===== src/rtl/seq_pattern_gen.sv =====
`default_nettype none
// ============================================================================
// Module   : seq_pattern_gen
// Brief    : Serial bit-pattern transmitter. Shifts a latched parallel
//            pattern out MSB first on x, repeated repeat_n times with gap
//            idle cycles between repetitions, then pulses done.
// Revision : 1.0 - initial release
// ============================================================================
module seq_pattern_gen #(
    parameter int PAT_W = 4,
    parameter int CNT_W = 4,
    parameter int GAP_W = 4
) (
    input  logic             clk,
    input  logic             reset,
    input  logic             start,
    input  logic             abort,
    input  logic [PAT_W-1:0] pattern,
    input  logic [CNT_W-1:0] repeat_n,
    input  logic [GAP_W-1:0] gap,
    output logic             x,
    output logic             sof,
    output logic             busy,
    output logic             done,
    output logic [3:0]       state_out
);

    localparam int c_IDX_W = (PAT_W > 1) ? $clog2(PAT_W) : 1;
    localparam logic [c_IDX_W-1:0] c_IDX_MSB = c_IDX_W'(PAT_W - 1);

    typedef enum logic [1:0] {
        S_IDLE = 2'd0,
        S_SEND = 2'd1,
        S_GAP  = 2'd2,
        S_DONE = 2'd3
    } state_t;

    state_t             r_state;
    state_t             w_state_nxt;

    // Transaction parameters captured on the accepted start
    logic [PAT_W-1:0]   r_pat;
    logic [PAT_W-1:0]   w_pat_nxt;
    logic [GAP_W-1:0]   r_gap_len;
    logic [GAP_W-1:0]   w_gap_len_nxt;

    // Working counters: repetitions still owed (including the current one),
    // index of the bit currently on x, and gap cycles still owed (including
    // the current one)
    logic [CNT_W-1:0]   r_reps;
    logic [CNT_W-1:0]   w_reps_nxt;
    logic [c_IDX_W-1:0] r_bit_idx;
    logic [c_IDX_W-1:0] w_bit_idx_nxt;
    logic [GAP_W-1:0]   r_gap_cnt;
    logic [GAP_W-1:0]   w_gap_cnt_nxt;

    // Output registers, loaded with the values belonging to the next state
    logic               r_x;
    logic               r_sof;
    logic               r_busy;
    logic               r_done;
    logic               w_x;
    logic               w_sof;
    logic               w_busy;
    logic               w_done;

    logic [c_IDX_W-1:0] w_idx_dec;

    assign w_idx_dec = r_bit_idx - c_IDX_W'(1);

    // Next-state and next-output decode; outputs are precomputed here so they
    // appear on the same edge the state changes
    always_comb begin
        w_state_nxt   = r_state;
        w_pat_nxt     = r_pat;
        w_gap_len_nxt = r_gap_len;
        w_reps_nxt    = r_reps;
        w_bit_idx_nxt = r_bit_idx;
        w_gap_cnt_nxt = r_gap_cnt;
        w_x           = 1'b0;
        w_sof         = 1'b0;
        w_busy        = 1'b0;
        w_done        = 1'b0;

        if (abort) begin
            // Abort wins over everything, including a same-cycle start;
            // drop straight back to idle with no done pulse
            w_state_nxt = S_IDLE;
        end else begin
            case (r_state)
                S_IDLE: begin
                    if (start) begin
                        w_pat_nxt     = pattern;
                        w_gap_len_nxt = gap;
                        w_reps_nxt    = repeat_n;
                        if (repeat_n == '0) begin
                            // Nothing to send: report completion immediately
                            w_state_nxt = S_DONE;
                            w_done      = 1'b1;
                        end else begin
                            w_state_nxt   = S_SEND;
                            w_bit_idx_nxt = c_IDX_MSB;
                            w_x           = pattern[PAT_W-1];
                            w_sof         = 1'b1;
                            w_busy        = 1'b1;
                        end
                    end
                end

                S_SEND: begin
                    w_busy = 1'b1;
                    if (r_bit_idx != '0) begin
                        w_bit_idx_nxt = w_idx_dec;
                        w_x           = r_pat[w_idx_dec];
                    end else begin
                        // Last bit of this repetition is on x now
                        w_reps_nxt = r_reps - CNT_W'(1);
                        if (r_reps == CNT_W'(1)) begin
                            w_state_nxt = S_DONE;
                            w_busy      = 1'b0;
                            w_done      = 1'b1;
                        end else if (r_gap_len == '0) begin
                            // Back-to-back repetition
                            w_bit_idx_nxt = c_IDX_MSB;
                            w_x           = r_pat[PAT_W-1];
                            w_sof         = 1'b1;
                        end else begin
                            w_state_nxt   = S_GAP;
                            w_gap_cnt_nxt = r_gap_len;
                        end
                    end
                end

                S_GAP: begin
                    w_busy = 1'b1;
                    if (r_gap_cnt <= GAP_W'(1)) begin
                        w_state_nxt   = S_SEND;
                        w_bit_idx_nxt = c_IDX_MSB;
                        w_x           = r_pat[PAT_W-1];
                        w_sof         = 1'b1;
                    end else begin
                        w_gap_cnt_nxt = r_gap_cnt - GAP_W'(1);
                    end
                end

                S_DONE: begin
                    // done was already presented for this one cycle
                    w_state_nxt = S_IDLE;
                end

                default: begin
                    w_state_nxt = S_IDLE;
                end
            endcase
        end
    end

    // State, counters, latched parameters and output registers
    always_ff @(posedge clk or negedge reset) begin
        if (!reset) begin
            r_state   <= S_IDLE;
            r_pat     <= '0;
            r_gap_len <= '0;
            r_reps    <= '0;
            r_bit_idx <= '0;
            r_gap_cnt <= '0;
            r_x       <= 1'b0;
            r_sof     <= 1'b0;
            r_busy    <= 1'b0;
            r_done    <= 1'b0;
        end else begin
            r_state   <= w_state_nxt;
            r_pat     <= w_pat_nxt;
            r_gap_len <= w_gap_len_nxt;
            r_reps    <= w_reps_nxt;
            r_bit_idx <= w_bit_idx_nxt;
            r_gap_cnt <= w_gap_cnt_nxt;
            r_x       <= w_x;
            r_sof     <= w_sof;
            r_busy    <= w_busy;
            r_done    <= w_done;
        end
    end

    assign x         = r_x;
    assign sof       = r_sof;
    assign busy      = r_busy;
    assign done      = r_done;
    assign state_out = {2'b00, r_state};

endmodule
`default_nettype wire


===== config.mk =====
export PLATFORM = ihp-sg13g2
export DESIGN_NAME = seq_pattern_gen
export DESIGN_NICKNAME = d
export VERILOG_FILES = /design/src/rtl/seq_pattern_gen.sv
export SDC_FILE = /design/constraint.sdc
export NUM_CORES = 1
export LEC_CHECK = 0
export BUFFER_PORTS_ARGS = -buffer_cell sg13g2_buf_2
export CAP_MARGIN = 10
export CORE_MARGIN = 18
export CORE_UTILIZATION = 48
export DETAILED_ROUTE_END_ITERATION = 8
export PLACE_DENSITY = 0.71
export SYNTH_ARGS = -nofsm -noshare
export SYNTH_HDL_FRONTEND = slang
export SYNTH_SLANG_ARGS = --single-unit
export TNS_END_PERCENT = 100

===== constraint.sdc =====
create_clock -name clk -period 1.3 [get_ports clk]
set_input_delay 0.26 -clock clk [delete_from_list [all_inputs] [get_ports clk]]
set_output_delay 0.26 -clock clk [all_outputs]
set_load 0.02 [all_outputs]

-- Word-level counts from Yosys, hierarchy flattened
Cells that the tools add are included.
- register bits after elaboration: 24
- word-level logic and storage cells: 96
- output and inout port bits: 8
- bits of input ports: 16
- bitwise operators: 1
- $lt $le $gt $ge: 2
- reduce and logical (&&, ||, !) cells: 12
- equality and inequality tests: 17
- add/subtract/negate cells: 3
- mux-type cells: 51
- operators with widths (operator ; number):
    2-bit 2-to-1 mux ; 13
    4-bit 2-to-1 mux ; 6
    1-bit 2-to-1 mux ; 23
    4-bit case mux with 2 select lines ; 2
    3-bit != test (second input constant) ; 5
    2-bit != test (second input constant) ; 7
    1-bit case mux with 3 select lines ; 3
    4-bit logical NOT ; 2
    2-bit case mux with 4 select lines ; 1
    4-bit AND reduction ; 2
    4-bit by 1-bit subtractor with 4-bit output (second input constant) ; 2
    7-bit AND reduction ; 1
    2-bit case mux with 3 select lines ; 1
    6-bit AND reduction ; 1
    2-bit nonzero test ; 3
    2-bit equality test (second input constant) ; 2
    4-bit by 1-bit equality test with 1-bit output (second input constant) ; 1
    4-bit by 1-bit <= comparator with 1-bit output (second input constant) ; 1
    4-bit != test (second input constant) ; 1
    2-bit by 3-bit < comparator with 1-bit output (second input constant) ; 1
    3-bit AND reduction ; 1
    3-bit nonzero test ; 1
    1-bit binary-select mux with 2-bit select ; 1
    2-bit by 1-bit equality test with 1-bit output (second input constant) ; 1
    4 further kinds ; 4

-- Logic depth before layout (Yosys ltp)
Gate-level depths: netlist of run 1.
- depth in word-level cells: 6
- depth in mapped cells: 7
- depth with buffers taken out: 5

-- Worst setup path before layout of run 1
No wires, ideal clock.
- kind: reg-to-reg
- from: register r_state[0]
- to: register r_gap_cnt[1]
- required time: 1183 ps
- clock period less this slack: 1118 ps
- cell stages (with the launch flop): 8
- arrival time: 1002 ps
- path buffers: 2
- library setup time: 117 ps
- setup slack: 182 ps
- cell sequence: dfrbpq_1 > buf_16 > nor2b_2 > nand3_1 > a221oi_1 > buf_2 > nor2b_2 > a21o_1
- cells in the longest elaborated chain, start to end: 3
- elaborated cells between the ends (all ways): 9
- those cells by class: 6 x eq/ne; 1 x mux; 2 x reduce/logical
- ends and longest elaborated chain (element ; RTL line ; RTL):
    start, declared ; 38 ; state_t r_state;
    start signal, assigned ; 172 ; r_state <= w_state_nxt;
    2-bit equality test or 2-bit by 1-bit equality test with 1-bit output (tied branches) ; 90 ; case (r_state)
    2-bit != test (no source line) or 2-bit nonzero test (tied branches) ; - ;
    6-bit AND reduction (no source line) ; - ;
    end signal, assigned ; 177 ; r_gap_cnt <= w_gap_cnt_nxt;
    end, declared ; 54 ; logic [GAP_W-1:0] r_gap_cnt;
Parallel ways exist; a longest one is shown, timed or not.
A chain may end at the register's enable or synchronous reset.

-- Worst setup path in the final report of run 1
- from: register r_state[1]
- to: register r_gap_cnt[1]
Same word-level chain as after synthesis.

==> flow_summary_export.csv, run 1 <==
group,metric,value,unit
clocking,cts_tree,"done",
grt,grt_util_all_layers,0.0524,
cells_and_area,insertedDiodeCount,0,
clocking,cts-htree-levels,2,
setup_path,rr_startpoint,"r_state[1]",
setup_path,crit_chain,"nor2b_2 -> nand2b_2 -> a221oi_1 -> buf_1 -> nor2b_2 -> a21o_1",
clocking,cts_buffers,5,
routing,drc,0,
setup_path,r2r_end,"r_gap_cnt[1]",
setup_path,end_kind,"register",
setup_path,crit_slowest_cell,"dfrbpq_1",
grt,grt_pass1_vias,1142,
hold_path,holdCritPathClass,"in2reg",
synth,avgSynthCellArea,16.9,um2
synth,yosysWarnings,1,
timing,fmax,830,MHz
routing,drt_iter0_drc,103,
synth,synth.cell_area,2380,um2
cells_and_area,fin_area,2640,um2
timing,hold_viol_final,0,
place,placedInstanceArea,2570,um2
cells_and_area,final_layout_size_suffix_gt1_frac,0.185,
cells_and_area,num-fill-cells,265,
setup_path,cpPeakStageDelay,230,ps
cells_and_area,instances_no_fill,173,
cells_and_area,nNetsFinal,191,
synth,synth.distinct_cells,27,
clocking,cts_buffer_depth,2,
grt,grt_max_degree,9,
flow_run,maxCapViolations,0,
routing,first_pass_iters,4,
timing,setup_tns,0,ps
floorplan,die_w,106,um
timing,worstMarginPinSlew,300,ps
pwr,p_per_area,882,nW/um2
setup_path,crit_type,"reg2reg",
floorplan,core-area,4770,um2
grt,antenna_found_initial,0,
setup_path,cp-start-kind,"register",
setup_path,rr_worst_depth,6,
timing,drv_fanout,0,
clocking,cts_root_buf,"buf_4",
setup_path,critPathLaunch,"r_state[1]",
place,numPortBuffers,21,
synth,synth-seq-area-share,0.494,
floorplan,start_util,0.499,
place,routabilityCongestion,0.500,
timing,period_needed,1210,ps
setup_path,rrSetupSlack,90,ps
routing,viasPerCell,6.40,
routing,wirelength,4020,um
place,pre_cts_ws,136,ps
setup_path,crit_top_cell,"nor2b_2",
run_status,status,"complete, no violations",
clocking,postCtsSetupBuffers,0,
floorplan,rows,18,
synth,synth_cells,141,
grt,grt.overflow.total,0,
timing,period_share,0.927,
clocking,cts_repair_resize_count,0,
floorplan,die_area,11300,um2
pwr,p_leak,145,nW
clocking,clkTransAtPathRegs,40,ps
routing,num_vias,1108,
synth,ys_seq_elements,24,
routing,ant_nets,0,
clocking,clk_latency,190,ps
cells_and_area,final_util,0.554,
grt,grt_pass1_wl,6570,um
place,dp_cells,168,
routing,wl_per_cell,23.2,um
place,dp_hpwl,3160,um
pwr,p_total,2.33,mW
timing,drv_slew,0,
timing,setup_viol_count_final,0,
setup_path,crit_path_end,"r_gap_cnt[1]",
setup_path,worstPathMaxFanout,8,
clocking,cts_sinks,24,
floorplan,tap_cells,0,
floorplan,num_io_pins,24,
timing,worst_slack,94.6,ps
synth,synth_ff_type,"dfrbpq_1",
cells_and_area,syn_to_final_growth,11.1,%
clocking,postCtsHoldBufs,0,
timing,clock_skew,3.07,ps
setup_path,cp.required,1380,ps
setup_path,critPathArrivalTime,1280,ps
timing,rsz0062_at_grt,"false",
floorplan,die_h,106,um
timing,slew_headroom,0.880,
timing,holdWs,231,ps
pwr,irDropWorstVdd,5.02,mV
==> power breakdown <==
part           internal [mW]  switching, mW  total [mW]
Clock                  0.142          0.149       0.291
Combinational          0.264          0.279       0.543
Sequential              1.34          0.153        1.50
==> critical path, delay by kind of cell (launching register included) <==
kind                   cells  cell delay (ps)
and+or+nand+nor            3              460
DFF                        1              230
AOI/OAI and AO/OA          2              200
buffers and inverters      1              190
==> cell usage after synthesis (4+ instances only) <==
master,instances,area [um2]
inv_1,10,54.4
nor3_1,6,54.4
dfrbpq_1,24,1180
o21ai_1,20,181
a21oi_1,9,81.6
nor2b_1,4,36.3
a22oi_1,6,65.1
mux2_1,9,163
and2_1,8,72.6
nand3_1,4,36.3
nor2_1,11,79.8
==> sequential cells by signal (all words and copies together), names as in the netlist <==
name,flops
r_gap_cnt,4
r_gap_len,4
r_pat,4
r_reps,4
r_bit_idx,2
r_state,2
busy,1
done,1
sof,1
x,1
==> kinds of logic (layout without fill, tap and decap cells) <==
group | Yosys count | after routing | synth area share
AO/OA/AOI/OAI | 41 | 41 | 0.172
buffers and inverters | 17 | 48 | 0.0626
flip-flops | 24 | 24 | 0.494
multiplexers | 9 | 9 | 0.0687
other | 1 | 2 | 0.00305
AND/OR/NAND/NOR | 49 | 49 | 0.199
==> placed cells by master, fill, tap and decap left out, types with 5 or more instances in the layout <==
cell type	Yosys	final
dfrbpq_1	24	24
nor3_1	6	6
buf_4	0	5
and2_1	8	8
mux2_1	9	9
nor2_1	11	11
buf_1	3	12
a22oi_1	6	6
a21oi_1	9	9
o21ai_1	20	20
inv_1	10	10
buf_2	3	21
==> routing by layer <==
| metal | routed length, um | GRT usage |
|---|---|---|
| Metal5 | 4 | 0 |
| Metal4 | 89 | 0 |
| Metal2 | 2150 | 0.126 |
| Metal3 | 1780 | 0.0880 |
==> worst min path at each step <==
stage / from / end / slack (ps) / depth (start not counted)
2_1_floorplan: r_gap_cnt[3] / r_gap_cnt[3] / 270 / 2
3_3_place_gp: r_reps[3] / r_reps[3] / 290 / 2
3_5_place_dp: r_reps[3] / r_reps[3] / 290 / 2
4_1_cts: abort / x / 220 / 2
5_1_grt: abort / x / 220 / 2
6_report: abort / done / 230 / 2
==> area by class of cell <==
cell class / instances / area [um2] / area share
sequential: 24 / 1180 / 0.445
multi-input combinational: 99 / 1050 / 0.396
timing repair buffer: 33 / 278 / 0.105
clock buffer: 5 / 72.6 / 0.0275
inverter: 10 / 54.4 / 0.0206
tie: 2 / 14.5 / 0.00549
(Power assumes the default switching activity.)
==> inputs of run 2 (changes only) <==
clock period = 1.33 ns   (was 1.3 ns; I/O delays follow)
==> run 2 against run 1 <==
  * Sequential cell count did not move
  * Die area stayed put
  * Hold slack improved by 6.6 ps
  * Cell count shrank 1.2%
  * Largest cell class unchanged
  * Combinational power fell by 3%
  * Non-clock buffer count decreased by 2
  * Power fell by 2.5%
==> flow_summary_export.csv, run 2 (synthesized netlist as in run 1, its figures left out) <==
group,metric,value,unit
run_status,status,"complete, no violations",
cells_and_area,instances_no_fill,171,
timing,setup_tns,0,ps
floorplan,start_util,0.499,
floorplan,core-area,4770,um2
floorplan,num_io_pins,24,
setup_path,cpPeakStageDelay,230,ps
setup_path,crit_buf_inv,1,
grt,grt_max_degree,9,
cells_and_area,nNetsFinal,189,
timing,setup_viol_count_final,0,
pwr,irDropWorstVdd,6.64,mV
clocking,cts_tree,"done",
grt,grt.overflow.total,0,
pwr,p_per_area,862,nW/um2
floorplan,die_h,106,um
place,dp_hpwl,3170,um
routing,wl_per_cell,22.9,um
clocking,cts_sinks,24,
cells_and_area,most-common-layout-cells,"dfrbpq_1, buf_2, o21ai_1",
setup_path,critPathArrivalTime,1270,ps
cells_and_area,mostFrequentLayoutCell,"dfrbpq_1",
clocking,cts_buffer_depth,2,
timing,fmax,847,MHz
routing,ant_nets,0,
setup_path,cp.required,1420,ps
place,numPortBuffers,21,
timing,rsz0062_at_grt,"false",
floorplan,tap_cells,0,
timing,slew_headroom,0.876,
routing,wirelength,3920,um
timing,worstMarginPinSlew,311,ps
cells_and_area,syn_to_final_growth,10.8,%
clocking,clkTransAtPathRegs,40,ps
routing,viasPerCell,6.19,
setup_path,crit_chain,"nor2b_2 -> nand2b_2 -> a221oi_1 -> buf_1 -> o21ai_1 -> a21o_1",
setup_path,end_kind,"register",
clocking,cts_root_buf,"buf_4",
cells_and_area,final_layout_size_suffix_gt1_frac,0.193,
place,dp_cells,166,
flow_run,maxCapViolations,0,
routing,first_pass_iters,4,
grt,grt_pass1_wl,6500,um
clocking,cts_buffers,5,
timing,drv_fanout,0,
setup_path,crit_slowest_cell,"dfrbpq_1",
setup_path,cp-start-kind,"register",
timing,drv_slew,0,
routing,num_vias,1058,
hold_path,holdCritPathClass,"in2reg",
grt,antenna_found_initial,0,
timing,hold_viol_final,0,
grt,grt_util_all_layers,0.0531,
routing,drc,0,
setup_path,crit_family,"compound AO/OA/AOI/OAI gates",
clocking,postCtsHoldBufs,0,
floorplan,rows,18,
routing,drt_iter0_drc,99,
pwr,p_leak,148,nW
place,routabilityCongestion,0.505,
timing,period_share,0.888,
clocking,clk_latency,190,ps
grt,grt_pass1_vias,1101,
cells_and_area,insertedDiodeCount,0,
floorplan,die_w,106,um
clocking,cts-htree-levels,2,
setup_path,crit_type,"reg2reg",
floorplan,die_area,11300,um2
timing,period_needed,1180,ps
timing,clock_skew,2.41,ps
clocking,postCtsSetupBuffers,0,
setup_path,worstPathMaxFanout,8,
clocking,cts_repair_resize_count,0,
## run 2: changes by cell type in the layout (fill, tap and decap cells not counted)
cell / change
buf_1: -3
buf_4: +1
## run 2: per-layer routing
| metal | track usage | vias up | routed length, um |
|---|---|---|---|
| Metal5 | 0 | - | 0 |
| Metal4 | 0 | 0 | 36 |
| Metal3 | 0.0824 | 16 | 1710 |
| Metal2 | 0.136 | 467 | 2170 |
| Metal1 | - | 575 | - |
## run 2: worst paths after layout
check,depth (start not counted),endpoint,slack [ps],from
hold reg to reg,2,r_reps[3],300,r_reps[3]
max in group asynchronous,2,r_state[0],790,reset
setup / recovery,6,r_gap_cnt[1],150,r_state[1]
setup reg to reg,6,r_gap_cnt[1],150,r_state[1]
min in group asynchronous,1,r_pat[1],260,reset
hold / removal,2,done,240,abort
## run 2: where the power goes
| group | internal (mW) | switching [mW] |
|---|---|---|
| Combinational | 0.258 | 0.269 |
| Sequential | 1.31 | 0.148 |
| Clock | 0.138 | 0.145 |
| Total | 1.71 | 0.561 |
## run 2: layout make-up
class                      count  area [um2]
sequential                    24        1180
inverter                      10        54.4
tie                            2        14.5
multi-input combinational     99        1050
fill                         260        2130
timing repair buffer          31         270
clock buffer                   5        72.6
## run 2: stage by stage
step | utilization | hold WS [ps] | area, um2 | total power [mW] | setup WS (ps)
2_1_floorplan | - | 273 | 2390 | 1.86 | 212
3_3_place_gp | 0.537 | 298 | 2560 | 1.99 | 184
3_5_place_dp | 0.537 | 293 | 2560 | 2.00 | 177
4_1_cts | 0.553 | 229 | 2630 | 2.28 | 166
5_1_grt | 0.553 | 227 | 2630 | 2.40 | 19.8
6_report | 0.553 | 237 | 2630 | 2.27 | 149
## run 2: worst register-to-register path: cells and delay by family (launching register included)
family | cells | stage delay [ps]
simple gates | 2 | 310
buf+inv | 1 | 180
compound gates | 3 | 340
flops | 1 | 230
==> inputs of run 3 (changes only) <==
CELL_PAD_IN_SITES_DETAIL_PLACEMENT = 1   (was unset)
CELL_PAD_IN_SITES_GLOBAL_PLACEMENT = 2   (was unset)
CORE_UTILIZATION = 37   (was 48)
PLACE_DENSITY = unset   (was 0.71)
PLACE_DENSITY_LB_ADDON = 0.1   (was unset)
SKIP_LAST_GASP = 1   (was unset)
==> run 3 against run 2 <==
  * Sequential share of layout area fell by 0.49 points
  * Combinational power is 5.5% higher
  * Critical path depth did not move
  * Fmax down 0.33%
  * Hold slack gained 30 ps
  * Highest routed layer unchanged
  * Non-clock buffer count rose by 5
==> flow_summary_export.csv, run 3 (synthesized netlist as in run 1, its figures left out) <==
group,metric,value,unit
run_status,status,"complete, no violations",
timing,period_share,0.891,
hold_path,hold_end,"r_pat[2]",
floorplan,core-area,6020,um2
clocking,cts_buffer_depth,2,
floorplan,die_area,13500,um2
setup_path,rr_worst_depth,6,
hold_path,holdPathStages,2,
clocking,postCtsHoldBufs,0,
timing,worst_slack,145,ps
floorplan,start_util,0.395,
timing,worstMarginPinSlew,245,ps
setup_path,critPathArrivalTime,1260,ps
clocking,clk_latency,190,ps
clocking,clkTransAtPathRegs,50,ps
pwr,irDropWorstVdd,6.25,mV
grt,grt.overflow.total,0,
clocking,cts_sinks,24,
routing,drc,0,
routing,num_vias,1122,
setup_path,cpPeakStageDelay,230,ps
setup_path,cp.required,1410,ps
pwr,p_total,2.31,mW
routing,metal3WireLength,2130,um
pwr,swShare,0.257,
timing,drv_slew,0,
setup_path,crit_chain,"or4_1 -> nand3_1 -> a221oi_1 -> buf_1 -> nor2b_2 -> a21o_1",
routing,wl_per_cell,26.5,um
timing,rsz0062_at_grt,"false",
place,numPortBuffers,21,
setup_path,end_kind,"register",
routing,wirelength,4670,um
timing,setup_viol_count_final,0,
setup_path,crit_slowest_cell,"dfrbpq_1",
clocking,cts_root_buf,"buf_4",
setup_path,rrSetupSlack,140,ps
timing,slew_headroom,0.902,
grt,grt_pass1_vias,1227,
grt,antenna_found_initial,0,
pwr,pwr-share-seq,0.634,
clocking,cts-htree-levels,2,
hold_path,worstHoldStart,"pattern[2]",
pwr,p_leak,205,nW
floorplan,tap_cells,0,
clocking,cts_tree,"done",
setup_path,cp-start-kind,"register",
pwr,p_sw,0.594,mW
routing,metal2Wirelength,2460,um
cells_and_area,insertedDiodeCount,0,
clocking,cts_repair_resize_count,0,
hold_path,holdCritPathClass,"in2reg",
timing,fmax,844,MHz
place,pre_cts_ws,155,ps
routing,first_pass_iters,4,
timing,setup_tns,0,ps
pwr,intPower,1.71,mW
grt,grt_max_degree,9,
routing,route.metal4.wl,76,um
cells_and_area,nNetsFinal,194,
setup_path,crit_buf_inv,1,
clocking,postCtsSetupBuffers,0,
timing,drv_fanout,0,
setup_path,worstPathMaxFanout,8,
floorplan,die_h,116,um
routing,maxUsedRoutingLayer,"Metal4",
timing,clock_skew,4.83,ps
setup_path,r2r_end,"r_gap_cnt[1]",
clocking,cts_buffers,5,
setup_path,crit_type,"reg2reg",
floorplan,rows,20,
flow_run,maxCapViolations,0,
timing,period_needed,1190,ps
routing,drt_iter0_drc,36,
floorplan,num_io_pins,24,
cells_and_area,final_layout_size_suffix_gt1_frac,0.182,
grt,grt_util_all_layers,0.0499,
timing,hold_viol_final,0,
cells_and_area,syn_to_final_growth,12.0,%
setup_path,rr_startpoint,"r_gap_len[0]",
routing,viasPerCell,6.38,
pwr,combinationalPowerShare,0.241,
place,dp_hpwl,3750,um
routing,ant_nets,0,
floorplan,die_w,116,um
cells_and_area,mostFrequentLayoutCell,"dfrbpq_1",
grt,grt_pass1_wl,7660,um
pwr,clock_power_share,0.125,
place,routabilityCongestion,0.489,
cells_and_area,most-common-layout-cells,"dfrbpq_1, buf_2, o21ai_1",
pwr,p_per_area,866,nW/um2
setup_path,crit_family,"simple AND/OR/NAND/NOR gates",
## run 3: cell count changes in the layout (fill, tap and decap cells not counted), sizes merged
| cell | before | now |
|---|---|---|
| buf | 36 | 41 |
## run 3: routing by layer
layer	up-vias	GRT usage
Metal5	-	0
Metal4	0	0
Metal3	23	0.0811
Metal2	513	0.124
Metal1	586	-
## run 3: cell type report
class / count / area [um2]
Sequential cell: 24 / 1180
Fill cell: 433 / 3360
Tie cell: 2 / 14.5
Clock buffer: 5 / 72.6
Timing Repair Buffer: 36 / 299
Multi-Input combinational cell: 99 / 1050
Inverter: 10 / 54.4
## run 3: metrics by stage
step | instance area [um2] | hold WS [ps] | std cells | util
finish | 2660 | 267 | 176 | 0.442
global route | 2660 | 262 | 176 | 0.442
CTS | 2660 | 261 | 176 | 0.442
detailed placement | 2590 | 305 | 171 | 0.430
global placement | 2590 | 304 | 171 | 0.430
floorplan | 2390 | 273 | 142 | -
## run 3: power groups by stage
stage / logic (mW) / clock network, mW / registers [mW]
CTS: 0.561 / 0.300 / 1.46
global placement: 0.543 / 0 / 1.47
detailed placement: 0.556 / 0 / 1.48
floorplan: 0.412 / 0 / 1.45
finish: 0.556 / 0.288 / 1.46
global route: 0.626 / 0.325 / 1.49
## run 3: worst max-delay path by stage
stage,end,slack [ps],from,cells after the start
floorplan,r_gap_cnt[1],210,r_state[0],7
global placement,r_gap_len[0],150,start,5
detailed placement,r_gap_cnt[1],160,r_gap_len[0],6
CTS,r_gap_cnt[1],130,r_gap_len[0],6
global route,r_gap_cnt[1],9,r_gap_len[0],6
finish,r_gap_cnt[1],140,r_gap_len[0],6
